===== src/rtl/level_loader_if.sv =====
// Control and brick-memory bundle for level_loader. The master side (the requester) drives
// start/abort/modes. The slave side (the loader) drives status, draw requests and the write port.
interface level_loader_if;
  logic       start;
  logic       abort;
  logic [1:0] level;
  logic       clear;
  logic       skip_empty;
  logic       busy;
  logic       draw;
  logic       we;
  logic [9:0] addr;
  logic [9:0] x_out;
  logic [9:0] y_out;
  logic [1:0] health;
  logic       done;

  modport master (
    output start, abort, level, clear, skip_empty,
    input  busy, draw, we, addr, x_out, y_out, health, done
  );

  modport slave (
    input  start, abort, level, clear, skip_empty,
    output busy, draw, we, addr, x_out, y_out, health, done
  );
endinterface


===== src/rtl/level_loader.sv =====
// Walks every brick slot. For each slot it looks up the health for the latched level,
// derives the screen origin with incremental adders, requests a draw, waits, and writes it.
module level_loader #(
  parameter int BRICK_NUM  = 40,
  parameter int COLS       = 10,
  parameter int BRICK_W    = 32,
  parameter int BRICK_H    = 16,
  parameter int X_ORG      = 16,
  parameter int Y_ORG      = 8,
  parameter int DRAW_DELAY = 4
) (
  input logic           clk,
  input logic           resetn,
  level_loader_if.slave bus
);
  localparam logic [9:0]  LAST_SLOT = 10'(BRICK_NUM - 1);
  localparam logic [9:0]  LAST_COL  = 10'(COLS - 1);
  localparam logic [9:0]  PITCH_X   = 10'(BRICK_W);
  localparam logic [9:0]  PITCH_Y   = 10'(BRICK_H);
  localparam logic [9:0]  ORG_X     = 10'(X_ORG);
  localparam logic [9:0]  ORG_Y     = 10'(Y_ORG);
  localparam logic [19:0] DLY       = 20'(DRAW_DELAY);

  typedef enum logic [2:0] {S_IDLE, S_PREP, S_WAIT, S_WRITE, S_DONE} state_t;

  state_t      state_q, state_d;
  logic [1:0]  lvl_q, lvl_d;
  logic        clr_q, clr_d;
  logic        skp_q, skp_d;
  logic [9:0]  addr_q, addr_d;
  logic [9:0]  col_q, col_d;
  logic [9:0]  row_q, row_d;
  logic [9:0]  x_q, x_d;
  logic [9:0]  y_q, y_d;
  logic [1:0]  health_q, health_d;
  logic [19:0] cnt_q, cnt_d;
  logic        busy_q, busy_d;
  logic        draw_q, draw_d;
  logic        we_q, we_d;
  logic        done_q, done_d;
  logic        enter_prep;

  // Built-in level table. Only the parity of the column matters (level 1 checkerboard).
  function automatic logic [1:0] lvl_health(input logic [1:0] lv, input logic clr,
                                            input logic [9:0] r, input logic c0);
    logic [1:0] h;
    h = 2'd0;
    if (!clr) begin
      case (lv)
        2'd0:    h = (r == 10'd0) ? 2'd3 : (r == 10'd1) ? 2'd2 : (r == 10'd2) ? 2'd1 : 2'd0;
        2'd1:    h = (r < 10'd4) ? ((r[0] ^ c0) ? 2'd2 : 2'd1) : 2'd0;
        2'd2:    h = 2'd1;
        default: h = 2'd3;
      endcase
    end
    return h;
  endfunction

  always_comb begin
    state_d    = state_q;
    lvl_d      = lvl_q;
    clr_d      = clr_q;
    skp_d      = skp_q;
    addr_d     = addr_q;
    col_d      = col_q;
    row_d      = row_q;
    x_d        = x_q;
    y_d        = y_q;
    health_d   = health_q;
    cnt_d      = cnt_q;
    busy_d     = 1'b0;
    draw_d     = 1'b0;
    we_d       = 1'b0;
    done_d     = 1'b0;
    enter_prep = 1'b0;

    // Abort beats everything, including a start in IDLE. Slot outputs keep their values.
    if (bus.abort) begin
      state_d = S_IDLE;
    end else begin
      case (state_q)
        S_IDLE: if (bus.start) begin
          lvl_d      = bus.level;
          clr_d      = bus.clear;
          skp_d      = bus.skip_empty;
          addr_d     = '0;
          col_d      = '0;
          row_d      = '0;
          x_d        = ORG_X;
          y_d        = ORG_Y;
          enter_prep = 1'b1;
        end
        S_PREP: begin
          busy_d = 1'b1;
          if (DRAW_DELAY > 0 && !(skp_q && health_q == 2'd0)) begin
            state_d = S_WAIT;
          end else begin
            state_d = S_WRITE;
            we_d    = 1'b1;
          end
        end
        S_WAIT: begin
          busy_d = 1'b1;
          cnt_d  = cnt_q + 20'd1;
          if (cnt_d == DLY) begin
            state_d = S_WRITE;
            we_d    = 1'b1;
          end
        end
        S_WRITE: begin
          if (addr_q == LAST_SLOT) begin
            state_d = S_DONE;
            done_d  = 1'b1;
          end else begin
            addr_d     = addr_q + 10'd1;
            enter_prep = 1'b1;
            if (col_q == LAST_COL) begin
              col_d = '0;
              row_d = row_q + 10'd1;
              x_d   = ORG_X;
              y_d   = y_q + PITCH_Y;
            end else begin
              col_d = col_q + 10'd1;
              x_d   = x_q + PITCH_X;
            end
          end
        end
        S_DONE:  state_d = S_IDLE;
        default: state_d = S_IDLE;
      endcase

      if (enter_prep) begin
        state_d  = S_PREP;
        cnt_d    = '0;
        busy_d   = 1'b1;
        health_d = lvl_health(lvl_d, clr_d, row_d, col_d[0]);
        draw_d   = !(skp_d && health_d == 2'd0);
      end
    end
  end

  always_ff @(posedge clk) begin
    if (!resetn) begin
      state_q  <= S_IDLE;
      lvl_q    <= '0;
      clr_q    <= 1'b0;
      skp_q    <= 1'b0;
      addr_q   <= '0;
      col_q    <= '0;
      row_q    <= '0;
      x_q      <= '0;
      y_q      <= '0;
      health_q <= '0;
      cnt_q    <= '0;
      busy_q   <= 1'b0;
      draw_q   <= 1'b0;
      we_q     <= 1'b0;
      done_q   <= 1'b0;
    end else begin
      state_q  <= state_d;
      lvl_q    <= lvl_d;
      clr_q    <= clr_d;
      skp_q    <= skp_d;
      addr_q   <= addr_d;
      col_q    <= col_d;
      row_q    <= row_d;
      x_q      <= x_d;
      y_q      <= y_d;
      health_q <= health_d;
      cnt_q    <= cnt_d;
      busy_q   <= busy_d;
      draw_q   <= draw_d;
      we_q     <= we_d;
      done_q   <= done_d;
    end
  end

  assign bus.busy   = busy_q;
  assign bus.draw   = draw_q;
  assign bus.we     = we_q;
  assign bus.addr   = addr_q;
  assign bus.x_out  = x_q;
  assign bus.y_out  = y_q;
  assign bus.health = health_q;
  assign bus.done   = done_q;
endmodule


===== src/flat_wrapper.sv =====
// flat-port wrapper written by rule: the top's interface ports become plain ports
module level_loader_flat 
#(
  parameter int BRICK_NUM  = 40,
  parameter int COLS       = 10,
  parameter int BRICK_W    = 32,
  parameter int BRICK_H    = 16,
  parameter int X_ORG      = 16,
  parameter int Y_ORG      = 8,
  parameter int DRAW_DELAY = 4
)
  (clk, resetn, bus_start, bus_abort, bus_level, bus_clear, bus_skip_empty, bus_busy, bus_draw, bus_we, bus_addr, bus_x_out, bus_y_out, bus_health, bus_done);
  level_loader_if bus_i ();
  input logic clk;
  input logic resetn;
  input wire logic [$bits(bus_i.start)-1:0] bus_start;
  input wire logic [$bits(bus_i.abort)-1:0] bus_abort;
  input wire logic [$bits(bus_i.level)-1:0] bus_level;
  input wire logic [$bits(bus_i.clear)-1:0] bus_clear;
  input wire logic [$bits(bus_i.skip_empty)-1:0] bus_skip_empty;
  output wire logic [$bits(bus_i.busy)-1:0] bus_busy;
  output wire logic [$bits(bus_i.draw)-1:0] bus_draw;
  output wire logic [$bits(bus_i.we)-1:0] bus_we;
  output wire logic [$bits(bus_i.addr)-1:0] bus_addr;
  output wire logic [$bits(bus_i.x_out)-1:0] bus_x_out;
  output wire logic [$bits(bus_i.y_out)-1:0] bus_y_out;
  output wire logic [$bits(bus_i.health)-1:0] bus_health;
  output wire logic [$bits(bus_i.done)-1:0] bus_done;
  assign bus_i.start = bus_start;
  assign bus_i.abort = bus_abort;
  assign bus_i.level = bus_level;
  assign bus_i.clear = bus_clear;
  assign bus_i.skip_empty = bus_skip_empty;
  assign bus_busy = bus_i.busy;
  assign bus_draw = bus_i.draw;
  assign bus_we = bus_i.we;
  assign bus_addr = bus_i.addr;
  assign bus_x_out = bus_i.x_out;
  assign bus_y_out = bus_i.y_out;
  assign bus_health = bus_i.health;
  assign bus_done = bus_i.done;
  level_loader #(.BRICK_NUM(BRICK_NUM), .COLS(COLS), .BRICK_W(BRICK_W), .BRICK_H(BRICK_H), .X_ORG(X_ORG), .Y_ORG(Y_ORG), .DRAW_DELAY(DRAW_DELAY)) u_core (.clk(clk), .resetn(resetn), .bus(bus_i));
endmodule

===== config.mk =====
export PLATFORM = ihp-sg13g2
export DESIGN_NAME = level_loader_flat
export DESIGN_NICKNAME = d
export VERILOG_FILES = /design/src/rtl/level_loader_if.sv /design/src/rtl/level_loader.sv /design/src/flat_wrapper.sv
export SDC_FILE = /design/constraint.sdc
export NUM_CORES = 1
export LEC_CHECK = 0
export ABC_AREA = 0
export BUFFER_PORTS_ARGS = -buffer_cell sg13g2_buf_4
export CAP_MARGIN = 20
export CELL_PAD_IN_SITES_DETAIL_PLACEMENT = 1
export CELL_PAD_IN_SITES_GLOBAL_PLACEMENT = 1
export CORE_ASPECT_RATIO = 0.6
export CORE_MARGIN = 18
export CORE_UTILIZATION = 50
export CTS_CLUSTER_SIZE = 5
export DETAILED_ROUTE_END_ITERATION = 8
export PLACE_DENSITY = 0.94
export SETUP_SLACK_MARGIN = 0.5
export SKIP_CTS_REPAIR_TIMING = 1
export SLEW_MARGIN = 40
export SYNTH_ARGS = -nofsm -noshare
export SYNTH_HDL_FRONTEND = slang
export SYNTH_SLANG_ARGS = --single-unit

===== constraint.sdc =====
create_clock -name clk -period 4.7 [get_ports clk]
set_input_delay 0 -clock clk [delete_from_list [all_inputs] [get_ports clk]]
set_output_delay 0 -clock clk [all_outputs]
set_load 0.01 [all_outputs]

=== Yosys cells after proc, flatten, opt, wreduce, memory -nomap -nowiden ===
Cells that the tools add are included.

* Register bits: 83
* Input port bits: 8
* Output and inout bits: 36
* Logic and storage cells: 129

* $add $sub $neg: 6
* $lt $le $gt $ge: 1
* Eq/ne operators: 20
* Multiplexer cells: 56
* Bitwise gates (word level): 6
* Reductions and logical operators: 23

{| class="wikitable"
|+ Operator list
! operator !! number
|-
| $mux 10 || 16
|-
| $pmux 10 s2 || 5
|-
| $mux 20 || 2
|-
| $add 10x1->10 const B || 3
|-
| $add 20x1->20 const B || 1
|-
| $eq 20x3->1 const B || 1
|-
| $mux 2 || 10
|-
| $mux 1 || 17
|-
| $pmux 3 s4 || 1
|-
| $add 10x5->10 const B || 1
|-
| $add 10x6->10 const B || 1
|-
| $eq 10x1->1 const B || 1
|-
| $eq 10x2->1 const B || 1
|-
| $eq 10x4->1 const B || 1
|-
| $eq 10x6->1 const B || 1
|-
| $logic_not 10->1 || 1
|-
| $lt 10x3->1 const B || 1
|-
| $reduce_or 3->1 || 3
|-
| $ne 2x1->1 const B || 4
|-
| $reduce_and 4->1 || 2
|-
| $eq 3x2->1 const B || 2
|-
| $logic_not 2->1 || 3
|-
| $mux 3 || 2
|-
| $ne 3x1->1 const B || 2
|-
| 18 further kinds || 30
|}

=== Logic depth before layout (Yosys ltp) ===
Gate-level depths: netlist of run 1.

* Word-level depth: 16
* Gate-level depth with buffers: 12
* Mapped depth without buffers: 8

=== Worst setup path after synthesis of run 1 ===
No wires, ideal clock.

* Path kind: register to register
* From: register u_core.addr_q[3] (netlist: u_core.bus.addr[3])
* To: register u_core.draw_q (netlist: u_core.bus.draw)
* Library setup time: 0.140 ns
* Data arrival time: 1.500 ns
* Data required time: 4.560 ns
* Slack: 3.060 ns
* Stages on the path, launching flop included: 11
* Path buffers: 2
* Period minus slack after synthesis: 1.640 ns
* Cells stage by stage: dfrbpq_1 -> or4_1 -> or4_1 -> buf_2 -> and4_1 -> buf_1 -> mux2_1 -> o21ai_1 -> nor4_2 -> a221oi_1 -> nor4_1

* Word-level cells in the longest chain between the ends: 15
* Elaborated cells between the ends (all ways): 29
* Those cells by class: order compare: 1; eq/ne: 3; mux: 18; bitwise: 2; reduce/logical: 5

{| class="wikitable"
|+ RTL lines
! what !! RTL line !! source
|-
| start: declaration || level_loader.sv:30 || <nowiki>logic [9:0] addr_q, addr_d;</nowiki>
|-
| start signal: assignment || level_loader.sv:164 || <nowiki>addr_q <= addr_d;</nowiki>
|-
| $eq 10x6->1 (*) || level_loader.sv:111 || <nowiki>if (addr_q == LAST_SLOT) begin</nowiki>
|-
| parallel branches: the longest is 14 deep, another holds $lt 10x3->1 || -- ||
|-
| end signal: assignment || level_loader.sv:172 || <nowiki>draw_q <= draw_d;</nowiki>
|-
| end: declaration || level_loader.sv:38 || <nowiki>logic draw_q, draw_d;</nowiki>
|}

Mark *: on every way between the ends. The select of a mux whose other input is x is not followed.
A chain may end at the register's enable or synchronous reset.

=== Worst setup path after layout of run 1 ===
* From: register u_core.state_q[0]
* To: register u_core.cnt_q[14]

* Word-level cells in the longest chain between the ends: 5
* Elaborated cells between the ends (all ways): 8
* Those cells by class: eq/ne: 2; mux: 3; reduce/logical: 3

{| class="wikitable"
|+ RTL lines
! what !! RTL line !! source
|-
| start: declaration || level_loader.sv:26 || <nowiki>state_t state_q, state_d;</nowiki>
|-
| start signal: assignment || level_loader.sv:160 || <nowiki>state_q <= state_d;</nowiki>
|-
| $eq 3x2->1 or $logic_not 3->1 (tied branches) || level_loader.sv:81 || <nowiki>case (state_q)</nowiki>
|-
| $pmux 1 s2 || level_loader.sv:81 ||
|-
| $mux 1 || level_loader.sv:78 || <nowiki>if (bus.abort) begin</nowiki>
|-
| $reduce_bool 2->1 (no source line) || -- ||
|-
| $reduce_and 2->1 (no source line) || -- ||
|-
| end signal: assignment || level_loader.sv:170 || <nowiki>cnt_q <= cnt_d;</nowiki>
|-
| end: declaration || level_loader.sv:36 || <nowiki>logic [19:0] cnt_q, cnt_d;</nowiki>
|}

Parallel ways exist; a longest one is shown, timed or not. The select of a mux whose other input is x is not followed.

==> flow_metrics.py, run 1 <==
metrics = {
    "clocking": {
        "cts.sinks": 76,
        "clock_path_buffers": 2,
        "cts_tree": "done",
        "path_clk_slew_ns": 0.03,
        "cts_buffers": 17,
        "htreeDepth": 4,
        "ctsRootBufferMaster": "buf_8",
        "clk_latency_ns": 0.30,
    },
    "yosys": {
        "synth_ff_type": "dfrbpq_1",
        "ys_seq_elements": 76,
        "synth.avg_cell_area_sq_um": 15.0,
        "synth_largest_area_cell": "dfrbpq_1",
        "synthTopCellsByArea": "dfrbpq_1 46%, nor2_1 7.1%, o21ai_1 4.4%",
        "synth_seq_area_share": 0.460,
        "netlist_area_sq_um": 8090,
        "yosysWarnings": 1,
        "synth_top_area_share": 0.460,
        "syn_inst": 541,
        "synth_cell_types": 37,
    },
    "final_layout": {
        "fin_area_sq_um": 9910,
        "finish.utilization": 0.641,
        "layout-drive-gt1-share": 0.0927,
        "areaGrowthSynthToFinish_pct": 22.4,
        "diodes": 0,
        "fin_nets": 675,
    },
    "global_route": {
        "grt.total_usage": 0.0972,
        "grt_antenna_before_repair": 0,
        "grt_pass1_wl_um": 29900,
        "grt_pass1_vias": 4376,
        "grt_max_degree": 17,
        "grt_remaining_overflow": 0,
    },
    "power": {
        "p_sw_w": 0.000280,
        "p_clk_frac": 0.433,
        "intPower_w": 0.00142,
        "leakage_nw": 328,
        "peakVddDrop_mv": 2.54,
        "sequentialPowerShare": 0.523,
        "comb_power_share": 0.045,
        "power_density_nw_per_um2": 172,
        "switching_share": 0.165,
    },
    "detailed_routing": {
        "drc": 0,
        "wl_per_cell_um": 28.7,
        "drtIter0Drc": 271,
        "viasPerCell": 6.34,
        "wirelength_um": 19200,
        "drtAntennaViolNets": 0,
        "vias": 4241,
        "first_pass_iters": 4,
    },
    "critical_path": {
        "criticalPathCategory": "reg -> reg",
        "cp_cell_sequence": "nor2b_2, and2_1, a21oi_2, buf_1, a21oi_1, buf_1, nand2_1, nor3_1, a21oi_1, nor2_1",
        "cp.required_ns": 4.87,
        "r2r_cells": 10,
        "cp_top_family": "simple AND/OR/NAND/NOR gates",
        "arrival_ns": 2.54,
        "crit_slowest_cell": "a21oi_1",
        "crit_path_start_kind": "register",
        "end_kind": "register",
        "cpPeakStageDelay_ns": 0.32,
        "cp.depth": 10,
        "worst-path-buf-inv": 2,
        "cp_max_fo": 8,
    },
    "worst_hold_path": {
        "whs_path_depth": 4,
        "min_path_type": "in -> reg",
    },
    "floorplan": {
        "start_util": 0.523,
        "dieArea_sq_um": 26900,
        "ios": 44,
        "core_sq_um": 15500,
        "row_count": 25,
        "die_h_um": 135,
        "tapCellCount": 0,
        "die_width_um": 200,
    },
    "timing": {
        "setup_viol": 0,
        "timing.final.crit_share": 0.505,
        "whs_ns": 0.249,
        "slew_headroom": 0.834,
        "drv_fanout": 1,
        "rsz0062_at_grt": "false",
        "min_period_ns": 2.37,
        "worstMarginPinSlew_ns": 0.415,
        "setup_tns_ns": 0,
        "fmax_ghz": 0.421,
        "finalHoldViolations": 0,
        "fin_ws_ns": 2.33,
        "fin_worst_skew_ns": 0.00347,
        "drv_slew": 0,
    },
    "status": {
        "violations": "max-fanout violations",
        "status": "finished with violations",
    },
    "placement": {
        "placed_cell_area_sq_um": 9020,
        "place_ws_ns": 2.55,
        "port_buffers": 36,
        "globalplace.congestion": 0.513,
        "place.detailed.hpwl_um": 13800,
    },
    "run": {
        "maxCapViolCount": 0,
    },
}
cells in the final DEF (no fill, tap or decap), types with 2 or more instances in the layout:
cell,instances
inv_1,37
buf_16,16
tielo,7
or2_1,3
o21ai_1,39
nor2_1,79
dfrbpq_1,76
xor2_1,18
a21oi_2,2
nor4_2,2
nor2b_1,7
and4_1,8
or4_1,3
a22oi_1,16
nand4_1,15
nand2_1,47
and3_1,3
a221oi_1,5
nor3_2,2
nand3b_1,3
nand2b_1,5
buf_4,36
a21oi_1,31
nor3_1,20
and2_1,17
nand3_1,24
xnor2_1,8
nor4_1,9
dlygate4sd3_1,7
or3_1,3
mux2_1,14
buf_1,26
tiehi,76
metal layers:
metal / GRT usage / up-vias / wire length, um
Metal1: - / 2075 / -
Metal2: 0.237 / 1987 / 9680
Metal3: 0.159 / 179 / 8590
Metal4: 0.00252 / 0 / 908
Metal5: 0 / - / 0
worst min-delay path, stage by stage:
cell and delay, ns:
dlygate4sd3_1 0.36, buf_4 0.09, o21ai_1 0.04, inv_1 0.03
cell type report:
type	instances	area [sq um]
clock buffers	17	749
clock inverters	4	21.8
fillers	1044	5560
inverters	33	180
multi-input cells	387	3810
flip-flops and latches	76	3720
tie cells	83	602
repair buffers	69	826
flip-flops by register name, summed over array words and instances (netlist names), 2 cells and up:
| name | flops |
|---|---|
| u_core.bus.health | 2 |
| u_core.state_q | 3 |
| u_core.row_q | 10 |
| u_core.cnt_q | 20 |
| u_core.bus.x_out | 6 |
| u_core.col_q | 10 |
| u_core.lvl_q | 2 |
| u_core.bus.y_out | 7 |
| u_core.bus.addr | 10 |
final timing paths:
| check | startpoint | endpoint | slack, ns |
|---|---|---|---|
| setup / recovery | u_core.state_q[0]$_SDFFE_PP0P_ | u_core.cnt_q[14]$_SDFFE_PN0P_ | 2.33 |
| hold reg to reg | u_core.col_q[9]$_SDFFE_PN0P_ | u_core.col_q[9]$_SDFFE_PN0P_ | 0.33 |
| setup reg to reg | u_core.state_q[0]$_SDFFE_PP0P_ | u_core.cnt_q[14]$_SDFFE_PN0P_ | 2.33 |
| hold / removal | resetn | u_core.bus.x_out[4]$_SDFFE_PN0P_ | 0.25 |
power by group through the flow:
stage | clock [W] | combinational [W] | sequential, W
4_1_cts | 0.000741 | 0.0000689 | 0.000889
6_report | 0.000736 | 0.0000758 | 0.000889
2_1_floorplan | 0 | 0.0000452 | 0.000895
3_3_place_gp | 0 | 0.0000645 | 0.000896
5_1_grt | 0.000775 | 0.0000833 | 0.000889
3_5_place_dp | 0 | 0.0000672 | 0.000897
per-stage QoR:
step	std cells	total power [W]
floorplan	622	0.000940
global placement	641	0.000961
detailed placement	641	0.000964
CTS	662	0.00170
global route	669	0.00175
finish	669	0.00170
logic make-up (layout without fill, tap and decap cells):
family / Yosys count / after routing / share of synthesized area
other cells: 2 / 83 / 0.00179
flops: 76 / 76 / 0.460
xor+xnor: 26 / 26 / 0.0466
compound gates: 94 / 94 / 0.114
simple gates: 253 / 253 / 0.278
mux: 14 / 14 / 0.0314
buf+inv: 76 / 123 / 0.0677
cells in the mapped netlist, types with 5 or more instances:
library cell  instances
a21oi_1              31
a221oi_1              5
a22oi_1              16
and2_1               17
and4_1                8
buf_1                34
buf_2                 5
dfrbpq_1             76
inv_1                33
mux2_1               14
nand2_1              47
nand2b_1              5
nand3_1              24
nand4_1              15
nor2_1               79
nor2b_1               7
nor3_1               20
nor4_1                9
o21ai_1              39
xnor2_1               8
xor2_1               18
Power figures use the tool's default switching activity.
==> run 2, diff against run 1 <==
--- a/config.mk
+++ b/config.mk
@@ -5,17 +5,17 @@
 export SDC_FILE = /design/constraint.sdc
 export NUM_CORES = 1
 export LEC_CHECK = 0
-export ABC_AREA = 0
+export ABC_AREA = 1
 export BUFFER_PORTS_ARGS = -buffer_cell sg13g2_buf_4
 export CAP_MARGIN = 20
 export CELL_PAD_IN_SITES_DETAIL_PLACEMENT = 1
 export CELL_PAD_IN_SITES_GLOBAL_PLACEMENT = 1
 export CORE_ASPECT_RATIO = 0.6
 export CORE_MARGIN = 18
-export CORE_UTILIZATION = 50
+export CORE_UTILIZATION = 42
 export CTS_CLUSTER_SIZE = 5
 export DETAILED_ROUTE_END_ITERATION = 8
-export PLACE_DENSITY = 0.94
+export PLACE_DENSITY = 0.86
 export SETUP_SLACK_MARGIN = 0.5
 export SKIP_CTS_REPAIR_TIMING = 1
 export SLEW_MARGIN = 40
==> constraint.sdc (replaced) <==
create_clock -name clk -period 2.09 [get_ports clk]
set_input_delay 0 -clock clk [delete_from_list [all_inputs] [get_ports clk]]
set_output_delay 0 -clock clk [all_outputs]
set_load 0.01 [all_outputs]
==> run 2 against run 1 <==
The run ends with max-fanout violations, negative setup slack unresolved. Clock skew increased by 0.0040 ns. Power is 140% higher. Sequential share of layout area shrank 3.3 points. Critical path type unchanged. Highest routed layer is now Metal5. Largest cell class is now registers. Combinational power grew to 3.4 times the previous value. Register-to-register slack worse by 2.5 ns. Clock power is 140% higher. Utilization decreased by 1.5 points. Fmax grew 6.7%.
==> flow_metrics.py, run 2 <==
metrics = {
    "status": {
        "status": "finished with violations",
        "violations": "max-fanout violations, negative setup slack",
    },
    "yosys": {
        "synthSimpleGateAreaFrac": 0.306,
        "synth_xor_area_frac": 0.0176,
        "synth_comb_area_leader": "simple AND/OR/NAND/NOR gates",
        "synth_ff_type": "dfrbpq_1",
        "synth_mux_area_frac": 0,
        "yosysWarnings": 1,
        "netlist_area_sq_um": 7420,
        "synth_top_area_share": 0.502,
        "synth_seq_area_share": 0.502,
        "syn_inst": 525,
        "synthTopCellsByArea": "dfrbpq_1 50%, nand2_1 7.5%, nor2_1 6.7%",
        "synth_compound_area_frac": 0.106,
        "synth_largest_area_cell": "dfrbpq_1",
        "synth_cell_types": 29,
        "synth.avg_cell_area_sq_um": 14.1,
        "synth_common_cells": "77 x nand2_1, 76 x dfrbpq_1, 68 x nor2_1, 57 x inv_1, 49 x a21oi_1",
        "ys_seq_elements": 76,
        "yosys.cell_count.top_type": "nand2_1",
    },
    "timing": {
        "drv_slew": 0,
        "fmax_ghz": 0.450,
        "slew_headroom": 0.834,
        "timing.final.crit_share": 1.06,
        "whs_ns": 0.0547,
        "rsz0062_at_grt": "true",
        "worstMarginPinSlew_ns": 0.416,
        "setup_viol": 3,
        "min_period_ns": 2.22,
        "finalHoldViolations": 0,
        "fin_worst_skew_ns": 0.00749,
        "fin_ws_ns": -0.133,
        "drv_fanout": 1,
    },
    "clocking": {
        "clock_path_buffers": 2,
        "path_clk_slew_ns": 0.03,
        "cts_tree": "done",
        "clk_latency_ns": 0.30,
        "cts.sinks": 76,
        "htreeDepth": 4,
        "ctsRootBufferMaster": "buf_8",
        "cts_buffers": 17,
    },
    "worst_hold_path": {
        "min_path_type": "in -> reg",
        "whs_path_depth": 4,
        "min_from": "bus_abort",
        "min_to": "u_core.bus.y_out[3]$_SDFFE_PN0P_",
    },
    "global_route": {
        "grt_pass1_vias": 4085,
        "grt_pass1_wl_um": 26300,
        "grt_antenna_before_repair": 0,
        "grt.total_usage": 0.0790,
        "grt_remaining_overflow": 0,
        "grt_max_degree": 17,
    },
    "floorplan": {
        "die_h_um": 139,
        "start_util": 0.424,
        "ios": 44,
        "row_count": 27,
        "dieArea_sq_um": 28800,
        "tapCellCount": 0,
        "die_width_um": 208,
        "core_sq_um": 17500,
    },
    "critical_path": {
        "rr_endpoint": "u_core.bus.we$_SDFF_PP0_",
        "cp_top_family": "simple AND/OR/NAND/NOR gates",
        "cp.required_ns": 2.26,
        "ff2ff_setup_slack_ns": -0.13,
        "r2r_cells": 17,
        "end_kind": "register",
        "r2r-start": "u_core.cnt_q[0]$_SDFFE_PN0P_",
        "crit_path_start_kind": "register",
        "worst-path-buf-inv": 1,
        "cp_max_fo": 5,
        "cpPeakStageDelay_ns": 0.21,
        "criticalPathCategory": "reg -> reg",
        "cp_cell_sequence": "nand2_2, nor2b_2, nand4_1, buf_1, xnor2_1, nor2_1, nand2_1, nor2_1, nand2_1, nor2b_1, nand3_1, nor2b_1, nand3_1, nor2b_2, nand3_1, nand2b_1, a21oi_2",
        "crit_slowest_cell": "dfrbpq_2",
        "arrival_ns": 2.39,
        "cpMostUsedCell": "nand3_1",
    },
    "power": {
        "peakVddDrop_mv": 4.92,
        "leakage_nw": 393,
        "power_density_nw_per_um2": 369,
    },
    "detailed_routing": {
        "drc": 0,
        "first_pass_iters": 4,
        "wl_per_cell_um": 29.5,
        "wirelength_um": 22800,
        "vias": 4550,
        "drtAntennaViolNets": 0,
        "viasPerCell": 5.90,
        "drtIter0Drc": 364,
    },
    "run": {
        "maxCapViolCount": 0,
    },
    "final_layout": {
        "diodes": 0,
        "areaGrowthSynthToFinish_pct": 47.5,
        "final_cell_mix": "100 x buf_1, 76 x tiehi, 61 x dfrbpq_1",
        "regMostFlops": "u_core.cnt_q",
        "finish.utilization": 0.626,
        "largest_reg_flops": 20,
        "final_common_cell": "buf_1",
        "fin_area_sq_um": 10900,
        "layout-drive-gt1-share": 0.288,
        "fin_nets": 766,
    },
    "placement": {
        "place_ws_ns": 0.00586,
        "port_buffers": 36,
        "place.detailed.hpwl_um": 12800,
        "globalplace.congestion": 0.500,
        "placed_cell_area_sq_um": 8610,
    },
}
-- run 2: how the worst max path moves through the flow --
stage	startpoint	endpoint	slack, ns	cells after the start
after detailed placement	u_core.bus.addr[7]$_SDFFE_PN0P_	u_core.bus.addr[8]$_SDFFE_PN0P_	0.006	17
after global routing	u_core.cnt_q[0]$_SDFFE_PN0P_	u_core.bus.we$_SDFF_PP0_	-0.32	17
after floorplan	u_core.cnt_q[0]$_SDFFE_PN0P_	u_core.state_q[2]$_SDFFE_PP0P_	0.26	15
after global placement	u_core.bus.addr[0]$_SDFFE_PN0P_	u_core.bus.addr[9]$_SDFFE_PN0P_	0.08	16
after CTS	u_core.bus.addr[0]$_SDFFE_PN0P_	u_core.bus.addr[7]$_SDFFE_PN0P_	-0.03	16
final	u_core.cnt_q[0]$_SDFFE_PN0P_	u_core.bus.we$_SDFF_PP0_	-0.13	17
-- run 2: logic make-up after synthesis --
group / after synthesis
buffers and inverters: 82
other: 2
DFF: 76
AOI/OAI and AO/OA: 86
xor gates and xnor gates: 9
and+or+nand+nor: 270
-- run 2: metrics by stage --
stage                     total power [W]  TNS, ns  instances
after CTS                         0.00394   -0.118        678
after floorplan                   0.00213        0        606
after detailed placement          0.00220        0        646
final                             0.00404   -0.340        771
after global routing              0.00415    -1.16        771
after global placement            0.00219        0        646
-- run 2: layout make-up --
class | count | area (sq um)
tie cells | 83 | 602
inverters | 60 | 381
clock buffers | 28 | 829
repair buffers | 155 | 1700
multi-input cells | 365 | 3660
clock inverters | 4 | 21.8
flip-flops and latches | 76 | 3750
fillers | 1183 | 6540
-- run 2: power breakdown --
| group | total [W] | internal, W | switching [W] |
|---|---|---|---|
| sequential | 0.00202 | 0.00200 | 0.0000139 |
| clock | 0.00177 | 0.00121 | 0.000563 |
| combinational | 0.000254 | 0.0000979 | 0.000156 |
-- run 2: worst min-delay path: stages --
cell,delay [ns]
buf_4,0.10
nor2_1,0.07
inv_1,0.08
a21oi_1,0.07
-- run 2: per-layer routing --
layer,vias up,global-route usage,wire length [um]
Metal5,-,0,11
Metal4,4,0,1390
Metal3,189,0.128,9130
Metal2,2198,0.195,12300
Metal1,2159,-,-
==> run 3, diff against run 2 <==
--- a/config.mk
+++ b/config.mk
@@ -13,6 +13,7 @@
 export CORE_ASPECT_RATIO = 0.6
 export CORE_MARGIN = 18
 export CORE_UTILIZATION = 42
+export CTS_BUF_LIST = sg13g2_buf_16
 export CTS_CLUSTER_SIZE = 5
 export DETAILED_ROUTE_END_ITERATION = 8
 export PLACE_DENSITY = 0.86
==> run 3 against run 2 <==
The flow still finishes with violations (max-fanout violations, negative setup slack). Fmax is 2.8% higher. Cell area is 5.9% lower. Global-route usage is 0.098 points higher. Clock power is 2% lower. Flip-flop and latch count stayed put. Hold slack worse by 0.036 ns. Critical endpoint unchanged.
==> flow_metrics.py, run 3 (same netlist as run 2, synthesis figures left out) <==
metrics = {
    "status": {
        "status": "finished with violations",
        "violations": "max-fanout violations, negative setup slack",
    },
    "final_layout": {
        "diodes": 0,
        "fin_nets": 742,
        "largest_reg_flops": 20,
        "final_common_cell": "buf_1",
        "regMostFlops": "u_core.cnt_q",
        "finish.utilization": 0.589,
        "final_cell_mix": "81 x buf_1, 76 x tiehi, 62 x inv_1, 62 x dfrbpq_1, 60 x nand2_1",
        "areaGrowthSynthToFinish_pct": 38.8,
        "layout-drive-gt1-share": 0.210,
    },
    "power": {
        "switching_share": 0.174,
        "p_sw_w": 0.000688,
        "power_density_nw_per_um2": 384,
        "peakVddDrop_mv": 5.82,
        "sequentialPowerShare": 0.510,
        "intPower_w": 0.00327,
        "comb_power_share": 0.051,
        "p_clk_frac": 0.438,
        "leakage_nw": 423,
    },
    "clocking": {
        "clk_latency_ns": 0.22,
        "htreeDepth": 4,
        "path_clk_slew_ns": 0.03,
        "cts_tree": "done",
        "cts.sinks": 76,
        "ctsRootBufferMaster": "buf_16",
        "clock_path_buffers": 2,
        "cts_buffers": 17,
    },
    "timing": {
        "worstMarginPinSlew_ns": 0.401,
        "rsz0062_at_grt": "true",
        "fin_worst_skew_ns": 0.0157,
        "timing.final.crit_share": 1.03,
        "drv_fanout": 1,
        "finalHoldViolations": 0,
        "slew_headroom": 0.840,
        "fmax_ghz": 0.462,
        "fin_ws_ns": -0.0725,
        "setup_tns_ns": -0.152,
        "drv_slew": 0,
        "setup_viol": 3,
        "min_period_ns": 2.16,
    },
    "detailed_routing": {
        "drc": 0,
        "viasPerCell": 5.67,
        "drtAntennaViolNets": 0,
        "drtIter0Drc": 274,
        "wl_per_cell_um": 26.6,
        "wirelength_um": 19800,
        "vias": 4238,
        "first_pass_iters": 4,
    },
    "critical_path": {
        "end_kind": "register",
        "criticalPathCategory": "reg -> reg",
        "cpMostUsedCell": "nand4_1",
        "crit_path_end": "u_core.bus.we$_SDFF_PP0_",
        "cp_cell_sequence": "nor2b_2, nand4_1, nor3_2, nand4_1, buf_2, nor3_2, nand3_1, nor2_2, nand4_1, nand2_1, nand3_1, nand2b_1, a21oi_2",
        "r2r-start": "u_core.cnt_q[2]$_SDFFE_PN0P_",
        "cp.required_ns": 2.18,
        "rr_endpoint": "u_core.bus.we$_SDFF_PP0_",
        "r2r_cells": 13,
        "cp-startpoint": "u_core.cnt_q[2]$_SDFFE_PN0P_",
        "cpPeakStageDelay_ns": 0.21,
        "crit_path_start_kind": "register",
        "cp_max_fo": 4,
        "arrival_ns": 2.26,
        "ff2ff_setup_slack_ns": -0.07,
        "crit_slowest_cell": "nand4_1",
    },
    "global_route": {
        "grt_max_degree": 17,
        "grt_antenna_before_repair": 0,
        "grtUsagemetal3": 0.130,
        "grt_pass1_wl_um": 26400,
        "grt-busiest-layer": "Metal2",
        "grt_pass1_vias": 4119,
        "grt_use_metal4": 0,
        "use_metal2": 0.197,
        "grt_remaining_overflow": 0,
        "grt.total_usage": 0.0800,
    },
    "worst_hold_path": {
        "whs_path_depth": 3,
        "min_path_type": "in -> reg",
    },
    "floorplan": {
        "core_sq_um": 17500,
        "start_util": 0.424,
        "row_count": 27,
        "dieArea_sq_um": 28800,
        "die_h_um": 139,
        "ios": 44,
        "tapCellCount": 0,
        "die_width_um": 208,
    },
    "placement": {
        "place.detailed.hpwl_um": 12800,
        "port_buffers": 36,
        "globalplace.congestion": 0.500,
    },
    "run": {
        "maxCapViolCount": 0,
    },
}
==> run 3: routing by layer <==
layer   vias to the layer above  part of all wire  wire length [um]
Metal4                        2             0.038               750
Metal5                        -            0.0033                65
Metal3                      113              0.41              8200
Metal1                     2113                 -                 -
Metal2                     2010              0.55             10800
==> run 3: power groups by stage <==
stage / clock network [W] / logic (W) / registers [W]
4_1_cts: 0.00175 / 0.000165 / 0.00202
5_1_grt: 0.00183 / 0.000224 / 0.00202
3_5_place_dp: 0 / 0.000163 / 0.00203
6_report: 0.00173 / 0.000202 / 0.00202
3_3_place_gp: 0 / 0.000156 / 0.00203
2_1_floorplan: 0 / 0.000104 / 0.00203
==> run 3: area by class of cell <==
| type | count | area (sq um) |
|---|---|---|
| clock buffer | 17 | 771 |
| clock inverter | 15 | 81.6 |
| multi-input combinational | 365 | 3450 |
| timing repair buffer | 131 | 1280 |
| inverter | 60 | 361 |
| tie | 83 | 602 |
| sequential | 76 | 3750 |
| fill | 1219 | 7190 |
==> run 3: how the worst min path moves through the flow <==
stage	startpoint	slack, ns	end
CTS	bus_level[0]	-0.05	u_core.lvl_q[0]$_SDFFE_PN0N_
finish	bus_skip_empty	0.02	u_core.skp_q$_SDFFE_PN0N_
detailed placement	bus_level[0]	0.19	u_core.lvl_q[0]$_SDFFE_PN0N_
global placement	bus_level[1]	0.18	u_core.lvl_q[1]$_SDFFE_PN0N_
floorplan	bus_clear	0.10	u_core.clr_q$_SDFFE_PN0N_
global route	bus_skip_empty	0.04	u_core.skp_q$_SDFFE_PN0N_
==> run 3: critical path: cells and delay by family, from the launching register on <==
| family | cells | cell delay (ns) |
|---|---|---|
| AOI/OAI and AO/OA | 1 | 0.08 |
| buffers and inverters | 1 | 0.11 |
| DFF | 1 | 0.20 |
| and+or+nand+nor | 11 | 1.65 |
==> run 3: per-stage QoR <==
step	cell area (sq um)	power [W]	setup WS (ns)	hold WS (ns)	instances
global route	10300	0.00407	-0.238	0.0401	747
floorplan	8060	0.00213	0.261	0.103	606
global placement	8610	0.00219	0.0795	0.179	646
finish	10300	0.00396	-0.0725	0.0184	747
CTS	9460	0.00393	-0.0266	-0.0464	678
detailed placement	8610	0.00220	0.00586	0.190	646
